[src/rtl/hazard_pkg.sv]
// Shared types and constants for the pipeline hazard controller.
package hazard_pkg;

  typedef enum logic {RUN = 1'b0, STALL = 1'b1} state_e;

  localparam logic [1:0] FWD_REG = 2'd0;
  localparam logic [1:0] FWD_MEM = 2'd1;
  localparam logic [1:0] FWD_WB  = 2'd2;

  // Producer writes a non-zero rd that equals the consumer's source register.
  function automatic logic reg_hit(input logic wr, input logic [4:0] rd, input logic [4:0] rs);
    return wr && (rd != 5'd0) && (rd == rs);
  endfunction

endpackage

[src/rtl/hazard_ctrl_fwd_sel.sv]
// Single-operand forwarding select: MEM result beats WB result, else regfile.
module fwd_sel
  import hazard_pkg::*;
(
  input  logic [4:0] rs,
  input  logic       use_rs,
  input  logic [4:0] rd_mem,
  input  logic       regwrite_mem,
  input  logic       mem_block,
  input  logic [4:0] rd_wb,
  input  logic       regwrite_wb,
  output logic [1:0] sel
);

  always_comb begin
    sel = FWD_REG;
    // mem_block lets ID consumers skip a load still in MEM (data not ready yet)
    if (use_rs && !mem_block && reg_hit(regwrite_mem, rd_mem, rs)) sel = FWD_MEM;
    else if (use_rs && reg_hit(regwrite_wb, rd_wb, rs))            sel = FWD_WB;
  end

endmodule

[src/rtl/hazard_ctrl.sv]
// Hazard controller: stall/flush/bubble sequencing plus EX and ID forwarding.
// Optional performance counters are built when HAZARD_PERF_EN is defined.
module hazard_ctrl
  import hazard_pkg::*;
#(
  parameter int XLEN = 32
) (
  input  logic            clk,
  input  logic            rst,
  input  logic [4:0]      rs1_id,
  input  logic [4:0]      rs2_id,
  input  logic            use_rs1_id,
  input  logic            use_rs2_id,
  input  logic            is_branch_id,
  input  logic            taken_id,
  input  logic [4:0]      rs1_ex,
  input  logic [4:0]      rs2_ex,
  input  logic [4:0]      rd_ex,
  input  logic [4:0]      rd_mem,
  input  logic [4:0]      rd_wb,
  input  logic            regwrite_ex,
  input  logic            regwrite_mem,
  input  logic            regwrite_wb,
  input  logic            memread_ex,
  input  logic            memread_mem,
  input  logic            jalr_ex,
  output logic            pc_write,
  output logic            ifid_write,
  output logic            ifid_flush,
  output logic            idex_bubble,
  output logic [1:0]      fwd_a_ex,
  output logic [1:0]      fwd_b_ex,
  output logic [1:0]      fwd_a_id,
`ifdef HAZARD_PERF_EN
  output logic [1:0]      fwd_b_id,
  output logic [XLEN-1:0] stall_cnt,
  output logic [XLEN-1:0] flush_cnt
`else
  output logic [1:0]      fwd_b_id
`endif
);

  if (XLEN < 1) begin : g_bad_xlen
  end

  state_e     state_q, state_d;
  logic [1:0] need;
  logic       ex_hit, mem_hit;
  logic [1:0] sel_a_ex, sel_b_ex, sel_a_id, sel_b_id;

  fwd_sel u_fwd_a_ex (.rs(rs1_ex), .use_rs(1'b1), .rd_mem(rd_mem), .regwrite_mem(regwrite_mem),
                      .mem_block(1'b0), .rd_wb(rd_wb), .regwrite_wb(regwrite_wb), .sel(sel_a_ex));
  fwd_sel u_fwd_b_ex (.rs(rs2_ex), .use_rs(1'b1), .rd_mem(rd_mem), .regwrite_mem(regwrite_mem),
                      .mem_block(1'b0), .rd_wb(rd_wb), .regwrite_wb(regwrite_wb), .sel(sel_b_ex));
  fwd_sel u_fwd_a_id (.rs(rs1_id), .use_rs(use_rs1_id), .rd_mem(rd_mem), .regwrite_mem(regwrite_mem),
                      .mem_block(memread_mem), .rd_wb(rd_wb), .regwrite_wb(regwrite_wb), .sel(sel_a_id));
  fwd_sel u_fwd_b_id (.rs(rs2_id), .use_rs(use_rs2_id), .rd_mem(rd_mem), .regwrite_mem(regwrite_mem),
                      .mem_block(memread_mem), .rd_wb(rd_wb), .regwrite_wb(regwrite_wb), .sel(sel_b_id));

  assign fwd_a_ex = rst ? sel_a_ex : FWD_REG;
  assign fwd_b_ex = rst ? sel_b_ex : FWD_REG;
  assign fwd_a_id = rst ? sel_a_id : FWD_REG;
  assign fwd_b_id = rst ? sel_b_id : FWD_REG;

  // Stall length is the maximum over all producer/consumer terms.
  always_comb begin
    ex_hit  = (use_rs1_id && reg_hit(regwrite_ex, rd_ex, rs1_id)) ||
              (use_rs2_id && reg_hit(regwrite_ex, rd_ex, rs2_id));
    mem_hit = (use_rs1_id && reg_hit(regwrite_mem, rd_mem, rs1_id)) ||
              (use_rs2_id && reg_hit(regwrite_mem, rd_mem, rs2_id));
    need = 2'd0;
    if (ex_hit && !memread_ex && is_branch_id) need = 2'd1;
    if (mem_hit && memread_mem && is_branch_id) need = 2'd1;
    if (ex_hit && memread_ex) need = is_branch_id ? 2'd2 : 2'd1;
  end

  always_ff @(posedge clk or negedge rst) begin
    if (!rst) state_q <= RUN;
    else      state_q <= state_d;
  end

  always_comb begin
    state_d = RUN;
    if (!jalr_ex && state_q == RUN && need == 2'd2) state_d = STALL;
  end

  always_comb begin
    pc_write    = 1'b1;
    ifid_write  = 1'b1;
    ifid_flush  = 1'b0;
    idex_bubble = 1'b0;
    if (!rst) begin
      pc_write    = 1'b0;
      ifid_write  = 1'b0;
      ifid_flush  = 1'b1;
      idex_bubble = 1'b1;
    end else if (jalr_ex) begin
      ifid_flush  = 1'b1;
      idex_bubble = 1'b1;
    end else if (state_q == STALL || need != 2'd0) begin
      pc_write    = 1'b0;
      ifid_write  = 1'b0;
      idex_bubble = 1'b1;
    end else if (taken_id) begin
      ifid_flush  = 1'b1;
    end
  end

`ifdef HAZARD_PERF_EN
  logic [XLEN-1:0] stall_cnt_q, stall_cnt_d, flush_cnt_q, flush_cnt_d;

  always_comb begin
    stall_cnt_d = stall_cnt_q + (pc_write ? XLEN'(0) : XLEN'(1));
    flush_cnt_d = flush_cnt_q + (ifid_flush ? XLEN'(1) : XLEN'(0));
  end

  always_ff @(posedge clk or negedge rst) begin
    if (!rst) begin
      stall_cnt_q <= '0;
      flush_cnt_q <= '0;
    end else begin
      stall_cnt_q <= stall_cnt_d;
      flush_cnt_q <= flush_cnt_d;
    end
  end

  assign stall_cnt = stall_cnt_q;
  assign flush_cnt = flush_cnt_q;
`endif

endmodule

[config.mk]
export PLATFORM = ihp-sg13g2
export DESIGN_NAME = hazard_ctrl
export DESIGN_NICKNAME = d
export VERILOG_FILES = /design/src/rtl/hazard_pkg.sv /design/src/rtl/hazard_ctrl_fwd_sel.sv /design/src/rtl/hazard_ctrl.sv
export SDC_FILE = /design/constraint.sdc
export NUM_CORES = 1
export LEC_CHECK = 0
export BUFFER_PORTS_ARGS = -buffer_cell sg13g2_buf_2
export CAP_MARGIN = 20
export CELL_PAD_IN_SITES_DETAIL_PLACEMENT = 0
export CELL_PAD_IN_SITES_GLOBAL_PLACEMENT = 1
export CORE_ASPECT_RATIO = 0.8
export CORE_UTILIZATION = 37
export DETAILED_ROUTE_END_ITERATION = 10
export MAX_ROUTING_LAYER = Metal4
export PLACE_DENSITY_LB_ADDON = 0.12
export SLEW_MARGIN = 20
export SYNTH_ARGS = -nofsm -noshare
export SYNTH_HDL_FRONTEND = slang
export SYNTH_HIERARCHICAL = 1
export SYNTH_SLANG_ARGS = --single-unit
[constraint.sdc]
create_clock -name clk -period 1.92 [get_ports clk]
set_clock_uncertainty 0.2 [all_clocks]
set_input_delay 0.384 -clock clk [delete_from_list [all_inputs] [get_ports clk]]
set_output_delay 0.384 -clock clk [all_outputs]
set_load 0.01 [all_outputs]
==> metrics.md, run 1 <==
| Metric | Value |
|---|---|
| Top power group | combinational logic |
| Synth Flop Type | dfrbpq_1 |
| Logic pwr share | between 80 and 90% |
| Slew Limit Fails | 0 |
| Hold Buf Count CTS | 0 |
| Top area cells in the synthesized netlist | xnor2_1, xor2_1, and2_1, nand4_1, nor4_1 |
| Internal power | around 0.12 mW |
| # placed instances | approximately 220 |
| Number of flip-flops in the largest register | 1 |
| Hold path depth | 3 |
| DR WL/cell | 25.0 um |
| Nets@finish | roughly 270 |
| Tapcell count | 0 |
| Max Freq | approximately 0.53 GHz |
| Core area | approximately 4700 um2 |
| GPL Wtd Cong | a little over 0.6 |
| Final wirelength | 5580 um |
| Netlist Area Pre-Place | approximately 1800 um2 |
| Max-fanout violation count | 0 |
| Vias/cell | between 5 and 6 |
| WHS Endpoint | state_q |
| Relative slew margins | between 90 and 100% |
| Slew @ Worst Pin | just under 200 ps |
| Flop-to-flop setup slack | about 1200 ps |
| Critical path's top delay family | simple AND/OR/NAND/NOR gates |
| Yosys warns | 7 |
| Fill cells | 300 |
| First-pass DRT Iterations | 4 |
| Clock transition at path regs | 0 ps |
| N_diodes | 0 |
| Buf/Inv on CP | 2 |
| Area delta synth->final | 38.9% |
| Number of I/O port buffers | 58 |
| Dominant cell by count in the synthesized netlist | xnor2_1 |
| Worst Setup Start Kind | input port |
| Worst R2R Start | state_q |
| Vias in the first global route | 1391 |
| Antenna Nets Post-Route | 0 |
| Mean Syn Cell Area | about 12 um2 |
| First-pass GRT wire length | roughly 8500 um |
| MaxCap Viol Count | 0 |
| Critical path depth | 7 |
| Reg-to-reg critical path endpoint | state_q |
| Min-delay src | state_q |
| Placed Area | 2430 um2 |
| Initial antenna violation count | 0 |
| Final Non-Filler Cells | 223 |
| Biggest regs | state_q (1) |
| Power per cell area | roughly 84 nW/um2 |
| Worst-path fanout max | 3 |
| Final HPWL DP | ~4700 um |
| R2r worst-path depth | 3 |
| VDD IR max | ~1.4 mV |
| Comb pwr | around 0.18 mW |
| Largest register by flop count | state_q |
| Initial Utilization | between 30% and 40% |
| Minimum clock period | 1870 ps |
| DR vias | roughly 1200 |
| Tcrit/Tclk final | 97.6% |
| Row Count | 16 |
| Sequential share of power | 13.6% |
| DIE AREA | between 10000 and 15000 um2 |
| Switching power | ~0.094 mW |
| Req. time, crit path | approximately 1300 ps |
| Switching Fraction | between 40 and 50% |
| Area of the multi-input gates | approximately 1700 um2 |
| Seq/Total Area, Yosys | under 10% |
| Worst min path class | reg -> reg |
| DIE WIDTH | 113 um |
| Sum Neg Setup Slack | 0 ps |
| Crit-path slowest cell | or4_1 |
| Post-synth cell types | 22 |
| WP data arrival | 1290 ps |
| DRC | 0 |
| Mapped Cells | 151 |
| Yosys top cell area share | around a quarter |
| Post-synth top cells | xnor2_1, xor2_1, and2_1, nand4_1 |
| Register area | between 40 and 50 um2 |
| Synthesized flop and latch total | 1 |
| Final setup fails | 0 |
| I/O pins | 59 |
| Pleak | 147 nW |
| GRT Total Usage | a little over 9% |
| Crit-path cells | buf_2 -> or4_1 -> o21ai_1 -> or2_1 -> nor2_1 -> or4_1 -> buf_2 |
| GRT overflow | 0 |
| Crit-path max cell delay | approximately 200 ps |
| Crit path kind | in -> out |
| Worst setup EP type | output port |
| Final Hold Fails | 0 |
| DIE HEIGHT | about 98 um |
| Yosys top cell by area | xnor2_1 |
| Design area | ~2500 um2 |
| Seq group | 0.0285 mW |
| Starting DRT DRC Count | 31 |
| Clk Latency, worst-skew pair | 0 ps |
| Largest net degree at the start of global routing | 9 |
| Share of layout cells above drive strength 1 | around a third |
| Status | finished clean |
## cell families after synthesis
| kind of cell | after synthesis | share of synthesized area (%) |
|---|---|---|
| compound gates | 15 | 9.22 |
| xor+xnor | 52 | 41.7 |
| buf+inv | 8 | 2.51 |
| flops | 1 | 2.71 |
| other cells | 2 | 0.802 |
| simple gates | 73 | 43.0 |
## how the worst max path moves through the flow
stage	slack (ps)	from	endpoint
after global routing	-20	rs2_id[3]	ifid_write
final	50	rd_ex[1]	idex_bubble
after detailed placement	-10	rs2_id[3]	ifid_write
after floorplan	220	rs2_id[3]	pc_write
after CTS	20	rs2_id[3]	ifid_write
after global placement	20	rs2_id[3]	ifid_write
## worst register-to-register path, stage delays in order (launching register included)
cell and delay (ps):
dfrbpq_1 150, inv_1 50, nand4_1 120, nor3_1 90
## layer usage
metal	global-route usage, %	vias to the layer above	wire (um)
Metal1	-	675	-
Metal2	16.4	547	3040
Metal3	10.9	16	2470
Metal4	0	0	59
Metal5	-	-	0
## power by group through the flow
stage | registers, mW | clock network (mW) | logic [mW]
floorplan | 0.0285 | 0 | 0.0835
global placement | 0.0285 | 0 | 0.168
detailed placement | 0.0285 | 0 | 0.173
CTS | 0.0285 | 0 | 0.173
global route | 0.0285 | 0 | 0.199
## metrics by stage
stage | worst slack [ps] | power [mW] | utilization, % | hold slack (ps)
6_report | 46.0 | 0.210 | 53.4 | 125
5_1_grt | -15.2 | 0.228 | 53.4 | 153
4_1_cts | 22.1 | 0.202 | 51.9 | 123
3_5_place_dp | -9.54 | 0.201 | 51.7 | 122
3_3_place_gp | 15.3 | 0.197 | 51.7 | 120
2_1_floorplan | 218 | 0.112 | - | 92.9
## final cells by class
| class | instances | share of cell area, % |
|---|---|---|
| Inverter | 7 | 1.52 |
| Sequential cell | 1 | 1.95 |
| Multi-Input combinational cell | 140 | 69.4 |
| Timing Repair Buffer | 69 | 25.4 |
| Tie cell | 6 | 1.73 |
## what timing repair did
action	CTS	global route
endpoints found under the setup margin	2	6
resized for setup	0	9
setup buffers	1	1
pin swaps	1	10
## layout by cell type, fill, tap and decap left out, drive strengths merged
cell type	count
buf	69
xnor2	32
xor2	20
and2	16
nor4	13
nand4	10
nor2	9
o21ai	8
inv	7
or4	6
nor3	5
nand2b	5
a21oi	4
nand3	4
nand3b	4
tiehi	4
a22oi	2
tielo	2
or2	1
a221oi	1
dfrbpq	1
(Power assumes the default switching activity.)
==> inputs of run 2 (changes only) <==
- clock period: 1.92 -> 2.4 ns (I/O delays scaled with it)
==> run 2 against run 1 <==
Sequential cell count unchanged. Critical path depth up 1. Routed wire length down 2.9%. Via count unchanged. Utilization down 2.1 points. Sequential power down 20%. Global-route usage down 0.079 points. Setup slack better by 210 ps. Combinational power down 24%.
==> metrics.md, run 2 (synthesized netlist as in run 1, its figures left out) <==
| Metric | Value |
|---|---|
| Status | finished clean |
| Logic pwr share | 85.7% (-0.7 points) |
| Share of layout cells above drive strength 1 | 30.0% (-2.7 points) |
| Sum Neg Setup Slack | 0 ps (unchanged) |
| I/O pins | 59 (unchanged) |
| Largest register by flop count | state_q |
| First-pass GRT wire length | 8290 um (-2.9%) |
| Flop-to-flop setup slack | 1660 ps (+480 ps) |
| RSZ-0062 raised after global routing | false |
| Number of flip-flops in the largest register | 1 (unchanged) |
| Area of the multi-input gates | 1700 um2 (-2.5%) |
| First-pass DRT Iterations | 4 (unchanged) |
| Nets@finish | 269 (-1.1%) |
| Largest net degree at the start of global routing | 9 (unchanged) |
| Fill cells | 300 (unchanged) |
| Crit path kind | in -> out |
| Req. time, crit path | 1720 ps (+380 ps) |
| Crit-path max cell delay | 210 ps (about the same) |
| Core area | 4700 um2 (unchanged) |
| Seq group | 0.0228 mW (-20%) |
| Register area | 49.0 um2 (unchanged) |
| Comb pwr | 0.138 mW (-24%) |
| Metal3 routed WL | 2410 um (-2.7%) |
| Max Freq | ~0.47 GHz |
| Critical path's top delay family | buffers and inverters |
| Tapcell count | 0 (unchanged) |
| GPL Wtd Cong | 0.613 (about the same) |
| Slew @ Worst Pin | 189 ps (-8.00 ps) |
| Pleak | 152 nW (+3.7%) |
| Worst Setup Start Kind | input port |
| Area delta synth->final | 33.5% |
| Vias/cell | 5.63 (+1.4%) |
| Initial antenna violation count | 0 (unchanged) |
| DR vias | 1238 (unchanged) |
| Final Hold Fails | 0 (unchanged) |
| Commonest non-fill, non-tap cells in the layout | buf_2, xnor2_1, xor2_1 |
| Crit-path cells | buf_2 -> buf_1 -> nor4_1 -> nand2b_1 -> nand4_1 -> o21ai_1 -> a221oi_1 -> buf_2 |
| Power per cell area | 66.6 nW/um2 (-20%) |
| Final setup fails | 0 (unchanged) |
| Hold Buf Count CTS | 0 (unchanged) |
| Final HPWL DP | 4740 um (+1.8%) |
| DIE AREA | 11000 um2 (unchanged) |
| Tcrit/Tclk final | about 89% |
| Crit-path slowest cell | a221oi_1 |
| DRC | 0 (unchanged) |
| Internal power | 0.0894 mW (-23%) |
| MaxCap Viol Count | 0 (unchanged) |
| Switching power | 0.0712 mW (-24%) |
| Slew Limit Fails | 0 (unchanged) |
| CTS resizes | 0 (unchanged) |
| N_diodes | 0 (unchanged) |
| Worst setup EP type | output port |
| Max-fanout violation count | 0 (unchanged) |
| DIE HEIGHT | 97.5 um (unchanged) |
| Cell repeated most along the worst path | buf_2 |
| Number of I/O port buffers | 58 (unchanged) |
| Biggest regs | state_q (1) |
| Initial Utilization | 38.5% (unchanged) |
| DR WL/cell | 24.6 um (-1.5%) |
| Sequential share of power | 14.2% (+0.6 points) |
| VDD IR max | 0.438 mV (-69%) |
| GRT Total Usage | 9.19% (-0.079 points) |
| Commonest non-fill, non-tap cell in the layout | buf_2 |
| Relative slew margins | 92.5% (+0.32 points) |
| Starting DRT DRC Count | 48 (+55%) |
| Min Hold Slack | 118 ps (-6.87 ps) |
| Buf/Inv on CP | 3 (+1) |
| Worst min path class | reg -> reg |
| Clock transition at path regs | 0 ps (unchanged) |
| DIE WIDTH | 113 um (unchanged) |
| Final wirelength | 5420 um (-2.9%) |
| Switching Fraction | 44.3% (-0.42 points) |
| Row Count | 16 (unchanged) |
| Top power group | combinational logic |
| WP data arrival | 1460 ps (+170 ps) |
| Postcts setup bufs | 0 (-1) |
| Antenna Nets Post-Route | 0 (unchanged) |
| Metal2 wire length | 2970 um (-2.6%) |
| Vias in the first global route | 1304 (-6.3%) |
| Worst-path fanout max | 6 (+3) |
| Minimum clock period | roughly 2100 ps |
| Clk Latency, worst-skew pair | 0 ps (unchanged) |
| GRT overflow | 0 (unchanged) |
| Metal4 Wirelength | 43 um (-27%) |
run 2: cell types whose count changed in the layout (fill, tap and decap cells not counted):
cell	previous run	this run
buf_2	56	58
nor4_1	5	9
nor4_2	8	4
buf_4	5	0
run 2: per-layer routing:
| metal | up-vias | share of wire (%) | global-route usage (%) |
|---|---|---|---|
| Metal4 | 0 | 0.79 | 0 |
| Metal3 | 16 | 44 | 10.4 |
| Metal2 | 554 | 55 | 16.7 |
| Metal1 | 668 | - | - |
| Metal5 | - | 0 | - |
run 2: area by class of cell:
class                      count  share of cell area (%)
inverter                       7                    1.58
multi-input combinational    140                    70.4
sequential                     1                    2.03
tie                            6                    1.80
timing repair buffer          66                    24.2
run 2: path summary, 6_finish.rpt:
path                            startpoint         end  cells after the start
worst min-delay path               state_q     state_q                      3
max in group asynchronous              rst     state_q                      2
min in group asynchronous              rst     state_q                      2
worst max register to register     state_q     state_q                      3
worst min register to register     state_q     state_q                      3
worst max-delay path             rd_mem[1]  ifid_write                      8
run 2: power by group through the flow:
stage	clock (mW)	sequential [mW]	combinational [mW]
5_1_grt	0	0.0228	0.151
4_1_cts	0	0.0228	0.137
3_5_place_dp	0	0.0228	0.137
3_3_place_gp	0	0.0228	0.134
2_1_floorplan	0	0.0228	0.0668
run 2: worst reg2reg max path: cells and delay by family (launching register included):
| kind | cells | stage delay, ps |
|---|---|---|
| and+or+nand+nor | 2 | 200 |
| buffers and inverters | 1 | 40 |
| DFF | 1 | 150 |
run 2: stage by stage:
stage	instance area (um2)	utilization (%)	cells	power [mW]	worst slack [ps]
floorplan	1840	-	155	0.0896	506
global placement	2410	51.4	220	0.157	274
detailed placement	2410	51.4	220	0.160	244
CTS	2410	51.4	220	0.160	240
global route	2410	51.4	220	0.174	139
finish	2410	51.4	220	0.161	257
==> inputs of run 3 (changes only) <==
- ABC_AREA: default -> 1
- CORE_UTILIZATION: 37 -> 38
==> run 3 against run 2 <==
Power grew 13%. Setup slack is essentially flat. Critical endpoint unchanged. Combinational power grew 14%. Utilization shrank 0.62 points. Sequential cell count is the same. Maximum frequency is essentially flat. Global-route usage is essentially flat. Largest cell class unchanged. Register-to-register slack gained 80 ps.
==> metrics.md, run 3 <==
| Metric | Value |
|---|---|
| Slew Limit Fails | 0 (unchanged) |
| Area delta synth->final | 24.4% |
| Starting DRT DRC Count | 50 (+4.2%) |
| DIE AREA | 13600 um2 (+23%) |
| Share of layout cells above drive strength 1 | 25.2% (-4.8 points) |
| Final wirelength | 6590 um (+22%) |
| Netlist Area Pre-Place | 2520 um2 (+39%) |
| Top power group | combinational logic |
| Pleak | 189 nW (+24%) |
| N_diodes | 0 (unchanged) |
| GRT Total Usage | 9.21% (+0.022 points) |
| Synth Flop Type | dfrbpq_1 |
| # placed instances | 369 (+68%) |
| DR vias | 1725 (+39%) |
| Seq/Total Area, Yosys | 1.95% (-0.76 points) |
| Commonest non-fill, non-tap cell in the layout | nand2_1 |
| Postcts setup bufs | 0 (unchanged) |
| Worst-path fanout max | 7 (+1) |
| Nets@finish | 418 (+55%) |
| DIE HEIGHT | 108 um (+11%) |
| Number of I/O port buffers | 58 (unchanged) |
| Mean Syn Cell Area | 8.42 um2 (-30%) |
| Initial Utilization | 40.8% (+2.3 points) |
| VDD IR max | 0.961 mV (+120%) |
| Hold Buf Count CTS | 0 (unchanged) |
| Slew @ Worst Pin | 184 ps (-4.91 ps) |
| Row Count | 18 (+2) |
| Yosys warns | 7 (unchanged) |
| Req. time, crit path | 1720 ps (about the same) |
| MaxCap Viol Count | 0 (unchanged) |
| Commonest non-fill, non-tap cells in the layout | nand2_1, buf_2, nor2_1 |
| Biggest regs | state_q (1) |
| DRC | 0 (unchanged) |
| GRT overflow | 0 (unchanged) |
| DR WL/cell | 17.9 um (-27%) |
| Power per cell area | 57.8 nW/um2 (-13%) |
| Metal3 routed WL | 3050 um (+27%) |
| WP data arrival | 1460 ps (about the same) |
| Relative slew margins | 92.7% (+0.20 points) |
| Clock transition at path regs | 0 ps (unchanged) |
| Post-synth top cells | nand2_1, nor2_1, inv_1, nand3_1, xnor2_1 |
| Worst Setup Start Kind | input port |
| Tapcell count | 0 (unchanged) |
| Clk Latency, worst-skew pair | 0 ps (unchanged) |
| RSZ-0062 raised after global routing | false |
| Status | finished clean |
| Switching Fraction | 48.7% (+4.5 points) |
| Final Hold Fails | 0 (unchanged) |
| Synthesized flop and latch total | 1 (unchanged) |
| Final Non-Filler Cells | 369 (+68%) |
| First-pass DRT Iterations | 4 (unchanged) |
| Yosys top cell area share | 28.5% (+2.9 points) |
| Tcrit/Tclk final | 89.3% (about the same) |
| Logic pwr share | 87.3% (+1.6 points) |
| Worst min path class | reg -> reg |
| CTS resizes | 0 (unchanged) |
| Comb pwr | 0.158 mW (+14%) |
| Dominant cell by count in the synthesized netlist | nand2_1 |
| GPL Wtd Cong | 0.611 (-0.26%) |
| Crit path kind | in -> out |
| Largest net degree at the start of global routing | 9 (unchanged) |
| Post-synth cell types | 22 (unchanged) |
| Max-fanout violation count | 0 (unchanged) |
| Final HPWL DP | 5660 um (+19%) |
| Max Freq | 0.467 GHz (about the same) |
| Largest register by flop count | state_q |
| Metal4 Wirelength | 6 um (-86%) |
| Sum Neg Setup Slack | 0 ps (unchanged) |
| Vias/cell | 4.67 (-17%) |
| Number of flip-flops in the largest register | 1 (unchanged) |
| Minimum clock period | 2140 ps (-0.161 ps) |
| Flop-to-flop setup slack | 1740 ps (+80 ps) |
| DIE WIDTH | 126 um (+11%) |
| Sequential share of power | 12.6% (-1.6 points) |
| Yosys top cell by area | nand2_1 |
| Top area cells in the synthesized netlist | nand2_1, nor2_1, inv_1, xnor2_1, nand3_1 |
| I/O pins | 59 (unchanged) |
| Switching power | 0.0883 mW (+24%) |
| Internal power | 0.0926 mW (+3.6%) |
| First-pass GRT wire length | 10400 um (+25%) |
| Worst setup EP type | output port |
| Vias in the first global route | 1880 (+44%) |
| Seq group | 0.0229 mW (about the same) |
| Mapped Cells | 299 (+98%) |
| Antenna Nets Post-Route | 0 (unchanged) |
| Metal2 wire length | 3540 um (+19%) |
| Final setup fails | 0 (unchanged) |
| Core area | 6170 um2 (+31%) |
| Initial antenna violation count | 0 (unchanged) |
[run 3: path summary, 6_finish.rpt]
| path | depth (start not counted) | from | end |
|---|---|---|---|
| max in group asynchronous | 1 | rst | state_q |
| setup / recovery | 14 | rd_mem[3] | ifid_write |
| setup reg to reg | 2 | state_q | state_q |
| min in group asynchronous | 1 | rst | state_q |
| hold reg to reg | 2 | state_q | state_q |
| hold / removal | 2 | state_q | state_q |
[run 3: area by class of cell]
cell class | instances | area (um2)
inverter | 52 | 307
fill | 458 | 3040
tie | 6 | 43.5
sequential | 1 | 49.0
timing repair buffer | 68 | 599
multi-input combinational | 242 | 2130
[run 3: power groups by stage]
stage,sequential [mW],combinational [mW],clock [mW]
5_1_grt,0.0229,0.177,0
4_1_cts,0.0229,0.158,0
3_5_place_dp,0.0229,0.157,0
3_3_place_gp,0.0229,0.157,0
2_1_floorplan,0.0229,0.0818,0
[run 3: logic make-up (layout without fill, tap and decap cells)]
kind of cell / after synthesis / in the layout / share of synthesized area, %
flops: 1 / 1 / 1.95
xor+xnor: 24 / 24 / 13.8
buf+inv: 54 / 120 / 12.8
compound gates: 12 / 12 / 4.54
simple gates: 206 / 206 / 66.4
other cells: 2 / 6 / 0.576
[run 3: critical path: stages]
cell and delay, ps:
buf_2 70, buf_1 150, inv_1 80, nand2_1 60
nand2_1 50, nor2_1 70, nand2_1 90, nand2_1 60
nand2_2 40, nand2_1 50, nand2_2 60, nand2_1 60
a21oi_2 60, buf_2 90
[run 3: routing by layer]
metal   GRT usage, %  share of wire (%)
Metal2          15.3                 54
Metal3          11.4                 46
Metal4             0              0.091
Metal5             -                  0
[run 3: stage by stage]
stage               setup WS (ps)  hold slack, ps  cell area [um2]  total power [mW]  utilization (%)
finish                        257             128             3130             0.181             50.7
global route                  194             156             3130             0.200             50.7
CTS                           279             130             3130             0.181             50.7
detailed placement            284             129             3130             0.180             50.7
global placement              288             129             3130             0.180             50.7
floorplan                     613             110             2550             0.105                -
